## src/rtl/param_seq_mult_if.sv

```systemverilog
// Handshake and operand/result bundle for param_seq_mult.
interface param_seq_mult_if #(
    parameter int unsigned WIDTH = 8
);
    logic               start;
    logic               signed_mode;
    logic [WIDTH-1:0]   a;
    logic [WIDTH-1:0]   b;
    logic               busy;
    logic               done;
    logic [2*WIDTH-1:0] product;

    modport master (
        output start, signed_mode, a, b,
        input  busy, done, product
    );

    modport slave (
        input  start, signed_mode, a, b,
        output busy, done, product
    );
endinterface

```

## src/rtl/param_seq_mult.sv

```systemverilog
// Sequential shift-add multiplier, one multiplier bit per clock, signed or unsigned per op.
// Define SEQ_MULT_EARLY_TERM_EN to finish as soon as the remaining multiplier bits are zero.
module param_seq_mult #(
    parameter int unsigned WIDTH = 8
) (
    input logic             clk,
    input logic             rst,
    param_seq_mult_if.slave bus
);
    localparam int unsigned CNT_W = $clog2(WIDTH + 1);
    localparam int unsigned PW    = 2 * WIDTH;
    localparam int unsigned AW    = 2 * WIDTH + 1;

    typedef enum logic [1:0] {StIdle, StRun, StDone} state_e;

    state_e             state_q, state_d;
    logic [AW-1:0]      acc_q, acc_d;      // {A, Q}
    logic [WIDTH-1:0]   m_q, m_d;
    logic [CNT_W-1:0]   cnt_q, cnt_d;
    logic               neg_q, neg_d;
    logic [PW-1:0]      product_q, product_d;

    logic [WIDTH+1:0]   sum;
    logic [AW-1:0]      step;
    logic [PW-1:0]      mag;
    logic               last;
    logic [WIDTH-1:0]   abs_a, abs_b;

    always_comb begin
        sum  = {1'b0, acc_q[AW-1:WIDTH]} + (acc_q[0] ? {2'b00, m_q} : '0);
        step = {sum, acc_q[WIDTH-1:1]};
`ifdef SEQ_MULT_EARLY_TERM_EN
        // Done once no unprocessed multiplier bit above the current one is set.
        last = 1'b1;
        for (int unsigned i = 1; i < WIDTH; i++) begin
            if (CNT_W'(i) < cnt_q && acc_q[i]) begin
                last = 1'b0;
            end
        end
        mag = PW'(step >> (cnt_q - CNT_W'(1)));
`else
        last = (cnt_q == CNT_W'(1));
        mag  = step[PW-1:0];
`endif
    end

    always_comb begin
        state_d   = state_q;
        acc_d     = acc_q;
        m_d       = m_q;
        cnt_d     = cnt_q;
        neg_d     = neg_q;
        product_d = product_q;
        abs_a     = (bus.signed_mode && bus.a[WIDTH-1]) ? -bus.a : bus.a;
        abs_b     = (bus.signed_mode && bus.b[WIDTH-1]) ? -bus.b : bus.b;
        unique case (state_q)
            StIdle, StDone: begin
                if (bus.start) begin
                    state_d = StRun;
                    m_d     = abs_a;
                    acc_d   = AW'(abs_b);
                    cnt_d   = CNT_W'(WIDTH);
                    neg_d   = bus.signed_mode & (bus.a[WIDTH-1] ^ bus.b[WIDTH-1]);
                end else begin
                    state_d = StIdle;
                end
            end
            StRun: begin
                acc_d = step;
                cnt_d = cnt_q - CNT_W'(1);
                if (last) begin
                    product_d = neg_q ? -mag : mag;
                    state_d   = StDone;
                end
            end
            default: state_d = StIdle;
        endcase
    end

    always_ff @(posedge clk or negedge rst) begin
        if (!rst) begin
            state_q   <= StIdle;
            acc_q     <= '0;
            m_q       <= '0;
            cnt_q     <= '0;
            neg_q     <= 1'b0;
            product_q <= '0;
        end else begin
            state_q   <= state_d;
            acc_q     <= acc_d;
            m_q       <= m_d;
            cnt_q     <= cnt_d;
            neg_q     <= neg_d;
            product_q <= product_d;
        end
    end

    assign bus.busy    = (state_q == StRun);
    assign bus.done    = (state_q == StDone);
    assign bus.product = product_q;
endmodule
```

## src/flat_wrapper.sv

```systemverilog
// flat-port wrapper written by rule: the top's interface ports become plain ports
module param_seq_mult_flat 
#(
    parameter int unsigned WIDTH = 8
)
  (clk, rst, bus_start, bus_signed_mode, bus_a, bus_b, bus_busy, bus_done, bus_product);
  param_seq_mult_if #(.WIDTH(WIDTH)) bus_i ();
  input logic clk;
  input logic rst;
  input wire logic [$bits(bus_i.start)-1:0] bus_start;
  input wire logic [$bits(bus_i.signed_mode)-1:0] bus_signed_mode;
  input wire logic [$bits(bus_i.a)-1:0] bus_a;
  input wire logic [$bits(bus_i.b)-1:0] bus_b;
  output wire logic [$bits(bus_i.busy)-1:0] bus_busy;
  output wire logic [$bits(bus_i.done)-1:0] bus_done;
  output wire logic [$bits(bus_i.product)-1:0] bus_product;
  assign bus_i.start = bus_start;
  assign bus_i.signed_mode = bus_signed_mode;
  assign bus_i.a = bus_a;
  assign bus_i.b = bus_b;
  assign bus_busy = bus_i.busy;
  assign bus_done = bus_i.done;
  assign bus_product = bus_i.product;
  param_seq_mult #(.WIDTH(WIDTH)) u_core (.clk(clk), .rst(rst), .bus(bus_i));
endmodule
```

## config.mk

```make
export PLATFORM = ihp-sg13g2
export DESIGN_NAME = param_seq_mult_flat
export DESIGN_NICKNAME = d
export VERILOG_FILES = /design/src/rtl/param_seq_mult_if.sv /design/src/rtl/param_seq_mult.sv /design/src/flat_wrapper.sv
export SDC_FILE = /design/constraint.sdc
export NUM_CORES = 1
export LEC_CHECK = 0
export BUFFER_PORTS_ARGS = -buffer_cell sg13g2_buf_1
export CORE_UTILIZATION = 45
export DETAILED_ROUTE_END_ITERATION = 10
export PLACE_DENSITY = 0.68
export SLEW_MARGIN = 10
export SYNTH_ARGS = -nofsm -noshare
export SYNTH_HDL_FRONTEND = slang
export SYNTH_SLANG_ARGS = --single-unit
```

## constraint.sdc

```tcl
create_clock -name clk -period 1.75 [get_ports clk]
set_clock_uncertainty 0.15 [all_clocks]
set_input_delay 0.35 -clock clk [delete_from_list [all_inputs] [get_ports clk]]
set_output_delay 0.35 -clock clk [all_outputs]
set_load 0.02 [all_outputs]
```

---- After elaboration in Yosys (flattened, before gate mapping) ----
Index checks and enable logic that the tools add are counted.
operators by class
  reduce and logical (&&, ||, !) cells .... 8
  bitwise logic cells ..................... 2
  equal/unequal tests ..................... 5
  multiplexer cells ....................... 11
  add/subtract/negate cells ............... 5
operators by type and width
  kind                                                                number
  17-bit case mux with 2 select lines                                 1
  8-bit two-way mux                                                   3
  17-bit two-way mux                                                  1
  16-bit two-way mux                                                  1
  16-bit negator                                                      1
  8-bit negator                                                       2
  9-bit by 10-bit adder with 10-bit output                            1
  4-bit case mux with 2 select lines                                  1
  2-bit AND reduction                                                 3
  4-bit by 1-bit == test with 1-bit output, second input constant     1
  4-bit two-way mux                                                   1
  2-bit case mux with 2 select lines                                  1
  4-bit by 1-bit subtractor with 4-bit output, second input constant  1
  2-bit by 1-bit == test with 1-bit output, second input constant     1
  2-bit == test, second input constant                                1
  1-bit logical AND                                                   2
  2-bit zero test                                                     1
  2-bit two-way mux                                                   1
  2-bit by 1-bit != test with 1-bit output, second input constant     1
  2-bit != test, second input constant                                1
  2-bit nonzero test                                                  1
  2-bit OR reduction                                                  1
  1-bit bitwise AND                                                   1
  1-bit two-way mux                                                   1
  1-bit bitwise XOR                                                   1
storage, ports and cells
  output and inout port bits .............. 18
  flip-flop bits (word level) ............. 48
  bits of input ports ..................... 20

---- Logic depth before layout (Yosys ltp) ----
Gate-level depths: netlist of the first run.
  word-level depth ........................ 4
  mapped depth ............................ 11

---- Worst setup path before layout of the first run ----
OpenSTA, ideal clock, no wires.
  path type ............................... reg-to-reg
  start point ............................. register u_core.acc_q[9]
  end point ............................... register u_core.product_q[14] (netlist: u_core.bus.product[14])
  arrival time ............................ 1.498 ns
  path buffers ............................ 2
  setup time .............................. 0.118 ns
  cell stages (with the launch flop) ...... 12
  path slack .............................. -0.016 ns
  path through ............................ dfrbpq_1 > buf_8 > a21o_1 > a221oi_1 > buf_4 > nor4_1 > nor3_1 > mux2_1 > a221oi_1 > nand2_1 > or3_1 > nand3_1
on the way
  cells in the longest elaborated chain, start to end .. 3
ends and longest elaborated chain
  element                                     RTL line              text
  start, declared                             param_seq_mult.sv:17  logic [AW-1:0] acc_q, acc_d;
  start signal, assigned                      param_seq_mult.sv:83  acc_q <= '0;
  start signal, assigned                      param_seq_mult.sv:90  acc_q <= acc_d;
  9-bit by 10-bit adder with 10-bit output *  param_seq_mult.sv:30  sum = {1'b0, acc_q[AW-1:WIDTH]} + (acc_q[0] ? {2'b00, m_q} : '0);
  16-bit negator                              param_seq_mult.sv:72  product_d = neg_q ? -mag : mag;
  16-bit two-way mux *                        param_seq_mult.sv:72
  end signal, assigned                        param_seq_mult.sv:94  product_q <= product_d;
  end, declared                               param_seq_mult.sv:21  logic [PW-1:0] product_q, product_d;
Mark *: on every way between the ends. The rest lies on a longest branch, timed or not.
A chain may end at the register's enable or synchronous reset.

---- Final worst setup path of the first run ----
  start point ............................. register u_core.m_q[0]
  end point ............................... register u_core.product_q[15] (netlist: u_core.bus.product[15])
on the way
  cells in the longest elaborated chain, start to end .. 4
ends and longest elaborated chain
  element                                     RTL line              text
  start, declared                             param_seq_mult.sv:18  logic [WIDTH-1:0] m_q, m_d;
  start signal, assigned                      param_seq_mult.sv:91  m_q <= m_d;
  8-bit two-way mux *                         param_seq_mult.sv:30
  9-bit by 10-bit adder with 10-bit output *  param_seq_mult.sv:30
  16-bit negator                              param_seq_mult.sv:72
  16-bit two-way mux *                        param_seq_mult.sv:72
Marked as above.

==> results_dict.tcl, run 1 <==
set metrics [dict create \
    cts_made_buffers 9 \
    overflow 0 \
    rows 28 \
    fin_setup_tns_ns -0.2367 \
    drt_iter0_markers 215 \
    start_kind "flop" \
    ys_seq_elements 48 \
    drt_pass1_iterations 4 \
    cts_tree "built" \
    worstPathRequired_ns 1.72 \
    numClockSinks 48 \
    post-route-period-util 1.043 \
    finalWirelength_mm 10.31 \
    intPower_mw 3.210 \
    grt_max_degree 9 \
    dp_cells 438 \
    critPathKind "flop to flop" \
    seq_area_frac_synth 0.4416 \
    syn_nets 371 \
    status "finished with violations" \
    total_power_mw 4.880 \
    wl_metal2_mm 5.543 \
    tightest_slew_ns 0.2477 \
    coreArea_um2 11480 \
    max_cap_viol_count 0 \
    die_w_um 143.8 \
    max_freq_mhz 548.0 \
    finalNonFillerCells 456 \
    antenna_found_initial 0 \
    antenna_cells 0 \
    hold_viol 0 \
    cts_buffer_depth 2 \
    p_leak_nw 352.9 \
    swShare 0.3421 \
    rsz0062_at_grt "true" \
    drv_slew 0 \
    tap_cells 0 \
    final_nets 478 \
    violations "negative setup slack" \
    drive_above_1_share 0.08772 \
    avgSynthCellArea_um2 15.17 \
    gp_congestion 0.4924 \
    setup_viol 5 \
    netSwitchingPower_mw 1.670 \
    cts-root-buf "buf_4" \
    die-area_um2 20670 \
    grt_pass1_wl_mm 17.13 \
    cts_hold_buf 0 \
    clk_latency_ns 0.24 \
    yosysWarningCount 1 \
    dieHeight_um 143.8 \
    via_per_inst 5.978 \
    start_util 0.4638 \
    metal3WireLength_mm 4.586 \
    min-delay-path-class "flop to flop" \
    cp-end-kind "flop" \
    min_period_ns 1.825 \
    ctsHtreeMaxLevel 3 \
    grt_pass1_vias 2833 \
    cts.clk_slew.worst_paths_ns 0.05 \
    num_vias 2726 \
    vdd_drop_max_uv 11240 \
    syn_area_um2 5325 \
    clockPowerShare 0.087 \
    seqPwrFrac 0.487 \
    stdcell_area_um2 6178 \
    io-pin-count 38 \
    critPathMaxFanout 6 \
    synth_cells 351 \
    pwr_density_cell_nw_per_um2 789.9 \
    grt_usage 0.07317 \
    drtAntennaViolNets 0 \
    combPwrFrac 0.426 \
    syn_to_final_growth_pct 16.01 \
    place_ws_ns -0.08683 \
    wl_metal4_um 185 \
    wire_per_inst_um 22.62 \
    slew_headroom 0.9012 \
    setup_ws_ns -0.07466 \
    cp.arrival_ns 1.79 \
    drv_fanout 0 \
    port_buffers 37 \
    hpwl_mm 8.393 \
    place_area_um2 5944 \
    synth.distinct_cells 32 \
    drc 0 \
]
## final timing paths
path	cells after the start	slack, ns	to	startpoint
worst max-delay path	11	-0.07	u_core.bus.product[15]	u_core.m_q[0]
worst min-delay path	2	0.13	u_core.bus.product[9]	u_core.bus.product[9]
worst max register to register	11	-0.07	u_core.bus.product[15]	u_core.m_q[0]
worst min register to register	2	0.13	u_core.bus.product[9]	u_core.bus.product[9]
max in group asynchronous	3	0.75	u_core.acc_q[8]	rst
min in group asynchronous	1	0.32	u_core.cnt_q[2]	rst
## critical path: stages, from the launching register on
cell and delay [ns]:
dfrbpq_2 0.20, a21o_1 0.12, a221oi_1 0.09, buf_4 0.12, nor4_2 0.20, buf_2 0.14
nor4_1 0.05, o21ai_1 0.09, nand4_1 0.15, nor3_2 0.18, nand4_1 0.14, nand4_1 0.07
## cell type report
class / instances / area [µm²]
Clock buffer: 9 / 130.6
Sequential cell: 48 / 2364
Multi-Input combinational cell: 270 / 2751
Timing Repair Buffer: 111 / 834.6
Fill cell: 677 / 5303
Inverter: 18 / 97.98
## kinds of logic after synthesis
| group | count (synthesis) | share of synthesized area |
|---|---|---|
| compound gates | 82 | 0.1553 |
| xor+xnor | 35 | 0.09541 |
| buf+inv | 33 | 0.04907 |
| flops | 48 | 0.4416 |
| mux | 6 | 0.02079 |
| simple gates | 147 | 0.2378 |
## metal layers
metal / share of wire / global-route usage
Metal2: 0.54 / 0.1839
Metal4: 0.018 / 0
Metal3: 0.44 / 0.1164
Metal5: 0 / 0
## Yosys cell counts, drive strengths merged
cell / instances / share of area
nor2: 30 / 0.041
nand4: 4 / 0.0082
buf: 15 / 0.031
nand2: 57 / 0.078
xnor2: 22 / 0.060
a22oi: 12 / 0.024
xor2: 13 / 0.035
and3: 1 / 0.0024
and2: 1 / 0.0017
a21oi: 10 / 0.018
dfrbpq: 48 / 0.44
nor4: 9 / 0.022
mux2: 6 / 0.021
nand3: 10 / 0.017
inv: 18 / 0.018
or3: 5 / 0.012
a221oi: 5 / 0.014
nor2b: 8 / 0.014
nor3: 8 / 0.016
or4: 1 / 0.0027
o21ai: 47 / 0.080
nand2b: 8 / 0.014
nand3b: 1 / 0.0024
a21o: 8 / 0.019
or2: 4 / 0.0068
## cell usage in the layout, fill, tap and decap left out, drive strengths merged, types with 5 or more instances in the layout
master	count
xnor2	22
a21o	8
a21oi	10
a22oi	12
or3	5
nor2b	8
a221oi	5
mux2	6
nor4	9
nor2	30
o21ai	47
nand3	10
xor2	13
inv	18
nand2	57
nand2b	8
dfrbpq	48
nor3	8
buf	120
## power by group through the flow
stage                     Sequential [mW]  Combinational (mW)  Clock (mW)
after floorplan                      2.45                1.28           0
after global placement               2.37                1.96           0
after detailed placement             2.39                2.01           0
after CTS                            2.38                2.06       0.437
after global routing                 2.43                2.32       0.472
final                                2.38                2.08       0.426
## what timing repair did
action | CTS | global route
gates resized for setup | 10 | 3
setup endpoints to repair | 5 | 8
setup buffers | 8 | 1
pin swaps | 24 | 4
## flip-flops by register name, summed over array words and instances (netlist names)
signal              cells
u_core.acc_q           17
u_core.bus.product     16
u_core.cnt_q            4
u_core.m_q              8
u_core.neg_q            1
u_core.state_q          2
## metrics by stage
step / utilization / hold WS [ns]
after CTS: 0.5368 / 0.1387
after floorplan: - / 0.1123
after global placement: 0.5177 / 0.1188
after global routing: 0.5381 / 0.1515
final: 0.5381 / 0.1330
after detailed placement: 0.5177 / 0.1258
Note: power is estimated with default switching activity, not from simulation.
==> inputs of run 2 (changes only) <==
Settings changed: ABC_AREA set to 1.
==> run 2 against run 1 <==
  * The run now ends clean
  * Combinational power is 9.6% lower
  * Core utilization down 0.43 points
  * Worst setup slack improved by 0.15 ns
  * Flip-flop and latch count stayed put
  * Power decreased by 2.9%
  * Sequential share of layout area grew 3.5 points
  * Routed wire length down 18%
  * Via count shrank 15%
  * Clock-buffer cell count unchanged
  * Critical path depth increased by 5
  * Global-route usage fell by 1.0 points
==> results_dict.tcl, run 2 <==
set metrics [dict create \
    yosysWarningCount 1 \
    layout_common_cells "buf_1 (87), nand2_1 (48), dfrbpq_1 (44)" \
    clk_latency_ns 0.23 \
    seq_area_frac_synth 0.4797 \
    netSwitchingPower_mw 1.572 \
    antenna_cells 0 \
    via_per_inst 5.563 \
    cts_made_buffers 9 \
    max_cap_viol_count 0 \
    cp-end-kind "flop" \
    hold_viol 0 \
    vdd_drop_max_uv 7858 \
    die_w_um 139.4 \
    io-pin-count 38 \
    ys_seq_elements 48 \
    yosys-top-cells-count "nand2_1 (52), dfrbpq_1 (48), nor2_1 (31)" \
    p_leak_nw 326.1 \
    cts_hold_buf 0 \
    clockPowerShare 0.088 \
    layout_commonest_cell "buf_1" \
    synth_top_cell_area_share 0.4797 \
    place_area_um2 5351 \
    final_nets 438 \
    fin_setup_tns_ns 0 \
    grt_usage 0.06271 \
    critPathLaunch "u_core.acc_q[0]" \
    drv_fanout 0 \
    antenna_found_initial 0 \
    cts_tree "built" \
    yosys_most_used_dff "dfrbpq_1" \
    port_buffers 37 \
    regMostFlops "u_core.acc_q" \
    wire_per_inst_um 20.42 \
    grt_pass1_vias 2389 \
    cts_buffer_depth 2 \
    syn_nets 347 \
    cp.arrival_ns 1.64 \
    drt_iter0_markers 126 \
    drt_pass1_iterations 4 \
    min_period_ns 1.671 \
    rr_startpoint "u_core.acc_q[0]" \
    synthTopCellsByArea "dfrbpq_1 (48%), nand2_1 (7.7%), a21oi_1 (5.6%)" \
    post-route-util 0.5338 \
    cts.clk_slew.worst_paths_ns 0.05 \
    nFillCells 638 \
    drc 0 \
    tap_cells 0 \
    numClockSinks 48 \
    die-area_um2 19430 \
    swShare 0.3317 \
    pwr_density_cell_nw_per_um2 839.3 \
    setup_viol 0 \
    gp_congestion 0.4853 \
    timing.rr.end "u_core.bus.product[15]" \
    grt_max_degree 9 \
    dieHeight_um 139.4 \
    yosys.area.top_type "dfrbpq_1" \
    worst-r2r-cell-count 16 \
    critPathKind "flop to flop" \
    metal3WireLength_mm 4.067 \
    overflow 0 \
    r2r_setup_slack_ns 0.08 \
    ctsHtreeMaxLevel 3 \
    drv_slew 0 \
    cts-root-buf "buf_4" \
    synth.distinct_cells 27 \
    grt_pass1_wl_mm 13.79 \
    coreArea_um2 10580 \
    synth_cells 327 \
    num_vias 2314 \
    stdcell_area_um2 5648 \
    slew_headroom 0.9054 \
    min-delay-path-class "flop to flop" \
    rsz0062_at_grt "true" \
    synth_most_common_cell "nand2_1" \
    start_util 0.4633 \
    endpoint "u_core.bus.product[15]" \
    syn_area_um2 4903 \
    drtAntennaViolNets 0 \
    wl_metal4_um 137 \
    post-route-period-util 0.9549 \
    finalWirelength_mm 8.496 \
    worstPathRequired_ns 1.72 \
    rows 27 \
    avgSynthCellArea_um2 14.99 \
    finalNonFillerCells 416 \
    seqPwrFrac 0.514 \
    syn_to_final_growth_pct 15.21 \
    tightest_slew_ns 0.2373 \
    hpwl_mm 6.802 \
    start_kind "flop" \
    critPathMaxFanout 8 \
    intPower_mw 3.168 \
    drive_above_1_share 0.1226 \
    status "finished, final reports clean" \
    dp_cells 392 \
    max_freq_mhz 598.4 \
    largest_reg_flops 17 \
    wl_metal2_mm 4.291 \
    total_power_mw 4.740 \
    combPwrFrac 0.397 \
]
## run 2: what timing repair did
item | CTS | global route
endpoints found under the setup margin | 2 | 5
resized for setup | 6 | 11
pin swaps | 4 | 12
setup buffers | 4 | 11
## run 2: kinds of logic after synthesis
family | share of synthesized area
flops | 0.4797
mux | 0.003701
simple gates | 0.2639
buf+inv | 0.04922
xor+xnor | 0.08290
compound gates | 0.1206
## run 2: worst min path at each step
stage | start | endpoint | slack, ns | cells past startpoint
2_1_floorplan | u_core.cnt_q[3] | u_core.cnt_q[3] | 0.11 | 1
3_3_place_gp | u_core.cnt_q[3] | u_core.cnt_q[3] | 0.13 | 1
3_5_place_dp | u_core.cnt_q[3] | u_core.cnt_q[3] | 0.14 | 1
4_1_cts | u_core.cnt_q[3] | u_core.cnt_q[3] | 0.15 | 1
5_1_grt | bus_b[7] | u_core.acc_q[7] | 0.16 | 3
6_report | u_core.cnt_q[3] | u_core.cnt_q[3] | 0.15 | 1
## run 2: critical path: stages (launching register included)
cell and delay, ns:
dfrbpq_2 0.23, buf_1 0.10, buf_1 0.14, a21oi_1 0.09, nor2b_1 0.12, nand2_2 0.08, nand2_2 0.05, nand2_2 0.06
nand2_2 0.04, nand2_2 0.07, nand2_2 0.04, nand2_2 0.09, nand2_2 0.08, a21oi_2 0.08, nand2_2 0.04, nand3_1 0.07
nand2_1 0.04
## run 2: layer usage
layer | up-vias | track usage | share of wire
Metal1 | 1285 | - | -
Metal2 | 1007 | 0.1480 | 0.51
Metal3 | 22 | 0.1074 | 0.48
Metal4 | 0 | 0 | 0.016
Metal5 | - | 0 | 0
## run 2: layout make-up
cell class | count | area [µm²] | area share
clock buffer | 9 | 130.6 | 0.02313
multi-input combinational | 244 | 2351 | 0.4163
timing repair buffer | 89 | 655.0 | 0.1160
inverter | 26 | 152.4 | 0.02698
sequential | 48 | 2359 | 0.4176
## run 2: metrics by stage
stage	hold slack (ns)	setup WS [ns]
after detailed placement	0.1352	-0.05259
final	0.1466	0.07892
after global routing	0.1590	-0.03076
after global placement	0.1266	0.08384
after floorplan	0.1126	0.1462
after CTS	0.1483	0.001715
## run 2: power by group through the flow
stage | clock network, mW | logic [mW] | registers [mW]
after floorplan | 0 | 1.25 | 2.48
after global placement | 0 | 1.77 | 2.43
after detailed placement | 0 | 1.80 | 2.45
after CTS | 0.430 | 1.83 | 2.44
after global routing | 0.465 | 2.13 | 2.48
final | 0.419 | 1.88 | 2.44
==> inputs of run 3 (changes only) <==
==> constraint.sdc (replaced) <==
create_clock -name clk -period 1.75 [get_ports clk]
set_clock_uncertainty 0.15 [all_clocks]
set_input_delay 0.0875 -clock clk [delete_from_list [all_inputs] [get_ports clk]]
set_output_delay 0.0875 -clock clk [all_outputs]
set_load 0.02 [all_outputs]
==> run 3 against run 2 <==
  * Sequential power hardly changed
  * Maximum frequency is 2.5% lower
  * Routed wire length is 3.0% higher
  * Core utilization is 2.2 points higher
  * Final cell count is 3.8% higher
  * Sequential share of layout area is 1.7 points lower
  * Worst setup slack worse by 0.043 ns
  * Critical path type unchanged
==> results_dict.tcl, run 3 (same netlist as run 2, synthesis figures left out) <==
set metrics [dict create \
    crit_buf_inv 0 \
    post-route-util 0.5559 \
    pwr_density_cell_nw_per_um2 807.0 \
    drtAntennaViolNets 0 \
    stdcell_area_um2 5882 \
    num_vias 2434 \
    final_nets 454 \
    grt_usage 0.06339 \
    numClockSinks 48 \
    slowest_delay_ns 0.21 \
    largest_reg_flops 17 \
    coreArea_um2 10580 \
    grt_pass1_vias 2491 \
    worstPathRequired_ns 1.72 \
    ctsHtreeMaxLevel 3 \
    cts_made_buffers 9 \
    setup_viol 0 \
    crit_chain "nand3b_1 > or2_1 > nor4_2 > nand2b_1 > nor2_2 > nand2_2 > nor2_2 > nand2_2 > nor2_2 > nand2_2 > nand2_2 > a21oi_2 > nand2_1 > nand3_1 > nand2_1" \
    critPathTopFamily "simple AND/OR/NAND/NOR gates" \
    cts_buffer_depth 2 \
    die-area_um2 19430 \
    via_per_inst 5.634 \
    rows 27 \
    antenna_cells 0 \
    layout_commonest_cell "buf_1" \
    start_kind "flop" \
    layout_common_cells "buf_1 (87), nand2_1 (51), dfrbpq_1 (44)" \
    tap_cells 0 \
    cp.arrival_ns 1.68 \
    drt_iter0_markers 134 \
    hpwl_mm 6.627 \
    wire_per_inst_um 20.26 \
    post-route-period-util 0.9793 \
    overflow 0 \
    place_area_um2 5345 \
    drt_pass1_iterations 4 \
    clk_latency_ns 0.24 \
    critPathMaxFanout 4 \
    rsz0062_at_grt "true" \
    worst_path_max_delay_cell "dfrbpq_2" \
    antenna_found_initial 0 \
    min-delay-path-class "input port to async pin" \
    drc 0 \
    port_buffers 37 \
    grt_pass1_wl_mm 14.15 \
    rr_startpoint "u_core.acc_q[3]" \
    critPathKind "flop to flop" \
    finalWirelength_mm 8.752 \
    vdd_drop_max_uv 8331 \
    cts.clk_slew.worst_paths_ns 0.05 \
    die_w_um 139.4 \
    cts_tree "built" \
    cp-end-kind "flop" \
    hold_viol 0 \
    dieHeight_um 139.4 \
    slew_headroom 0.9043 \
    io-pin-count 38 \
    tightest_slew_ns 0.2400 \
    max_cap_viol_count 0 \
    drv_slew 0 \
    p_leak_nw 320.8 \
    regMostFlops "u_core.acc_q" \
    drv_fanout 0 \
    max_freq_mhz 583.5 \
    dp_cells 392 \
    critPathLaunch "u_core.acc_q[3]" \
    status "finished, final reports clean" \
    finalNonFillerCells 432 \
    grt_max_degree 9 \
    fin_setup_tns_ns 0 \
    drive_above_1_share 0.1065 \
    cts-root-buf "buf_4" \
    syn_to_final_growth_pct 19.99 \
    min_period_ns 1.714 \
    gp_congestion 0.4887 \
    total_power_mw 4.747 \
    crit_path_frequent_cell "nand2_2" \
    start_util 0.4633 \
]
[run 3: changes by cell type in the layout (fill, tap and decap cells not counted)]
cell | before | now
dlygate4sd3_1 | 0 | 16
nand2_1 | 48 | 51
nand2_2 | 25 | 22
buf_2 | 1 | 2
buf_4 | 10 | 9
nor2_1 | 27 | 28
nor2_2 | 5 | 4
nor3_1 | 2 | 3
nor3_2 | 1 | 0
[run 3: worst paths after layout]
path	to	slack [ns]	cells after the start
max	u_core.bus.product[15]	0.04	15
min	u_core.acc_q[1]	0.008	1
max reg2reg	u_core.bus.product[15]	0.04	15
min reg2reg	u_core.bus.product[2]	0.14	2
max in group asynchronous	u_core.bus.product[13]	0.92	3
min in group clk	u_core.acc_q[2]	0.01	5
[run 3: through the flow]
step / worst slack (ns) / hold slack, ns
after floorplan: 0.1462 / 0.03451
after global placement: 0.07534 / 0.1256
after detailed placement: 0.009473 / 0.1332
after CTS: 0.02185 / 0.003435
after global routing: -0.1322 / 0.02030
final: 0.03628 / 0.008210
[run 3: repair_timing]
action,4_1_cts,5_1_grt
setup buffers,0,15
hold buffers,16,0
pin swaps,0,13
hold endpoints to repair,15,0
endpoints found under the setup margin,1,8
resized for setup,1,11
[run 3: metal layers]
| metal | GRT usage | wire, µm |
|---|---|---|
| Metal2 | 0.1516 | 4479 |
| Metal3 | 0.1070 | 4153 |
| Metal4 | 0 | 119 |
| Metal5 | 0 | 0 |
[run 3: worst register-to-register path, delay by kind of cell (launching register included)]
family / cells / stage delay, ns
AO/OA/AOI/OAI: 1 / 0.06
flip-flops: 1 / 0.21
AND/OR/NAND/NOR: 14 / 1.18
[run 3: final cells by class]
class	instances	area [µm²]
fill	607	4699
sequential	48	2359
multi-input combinational	244	2330
timing repair buffer	105	910.8
inverter	26	152.4
clock buffer	9	130.6
[run 3: where the power goes]
group / total [mW] / switching (mW) / internal [mW]
clock: 0.412 / 0.223 / 0.189
combinational: 1.91 / 1.12 / 0.785
sequential: 2.43 / 0.225 / 2.20
total: 4.75 / 1.57 / 3.18
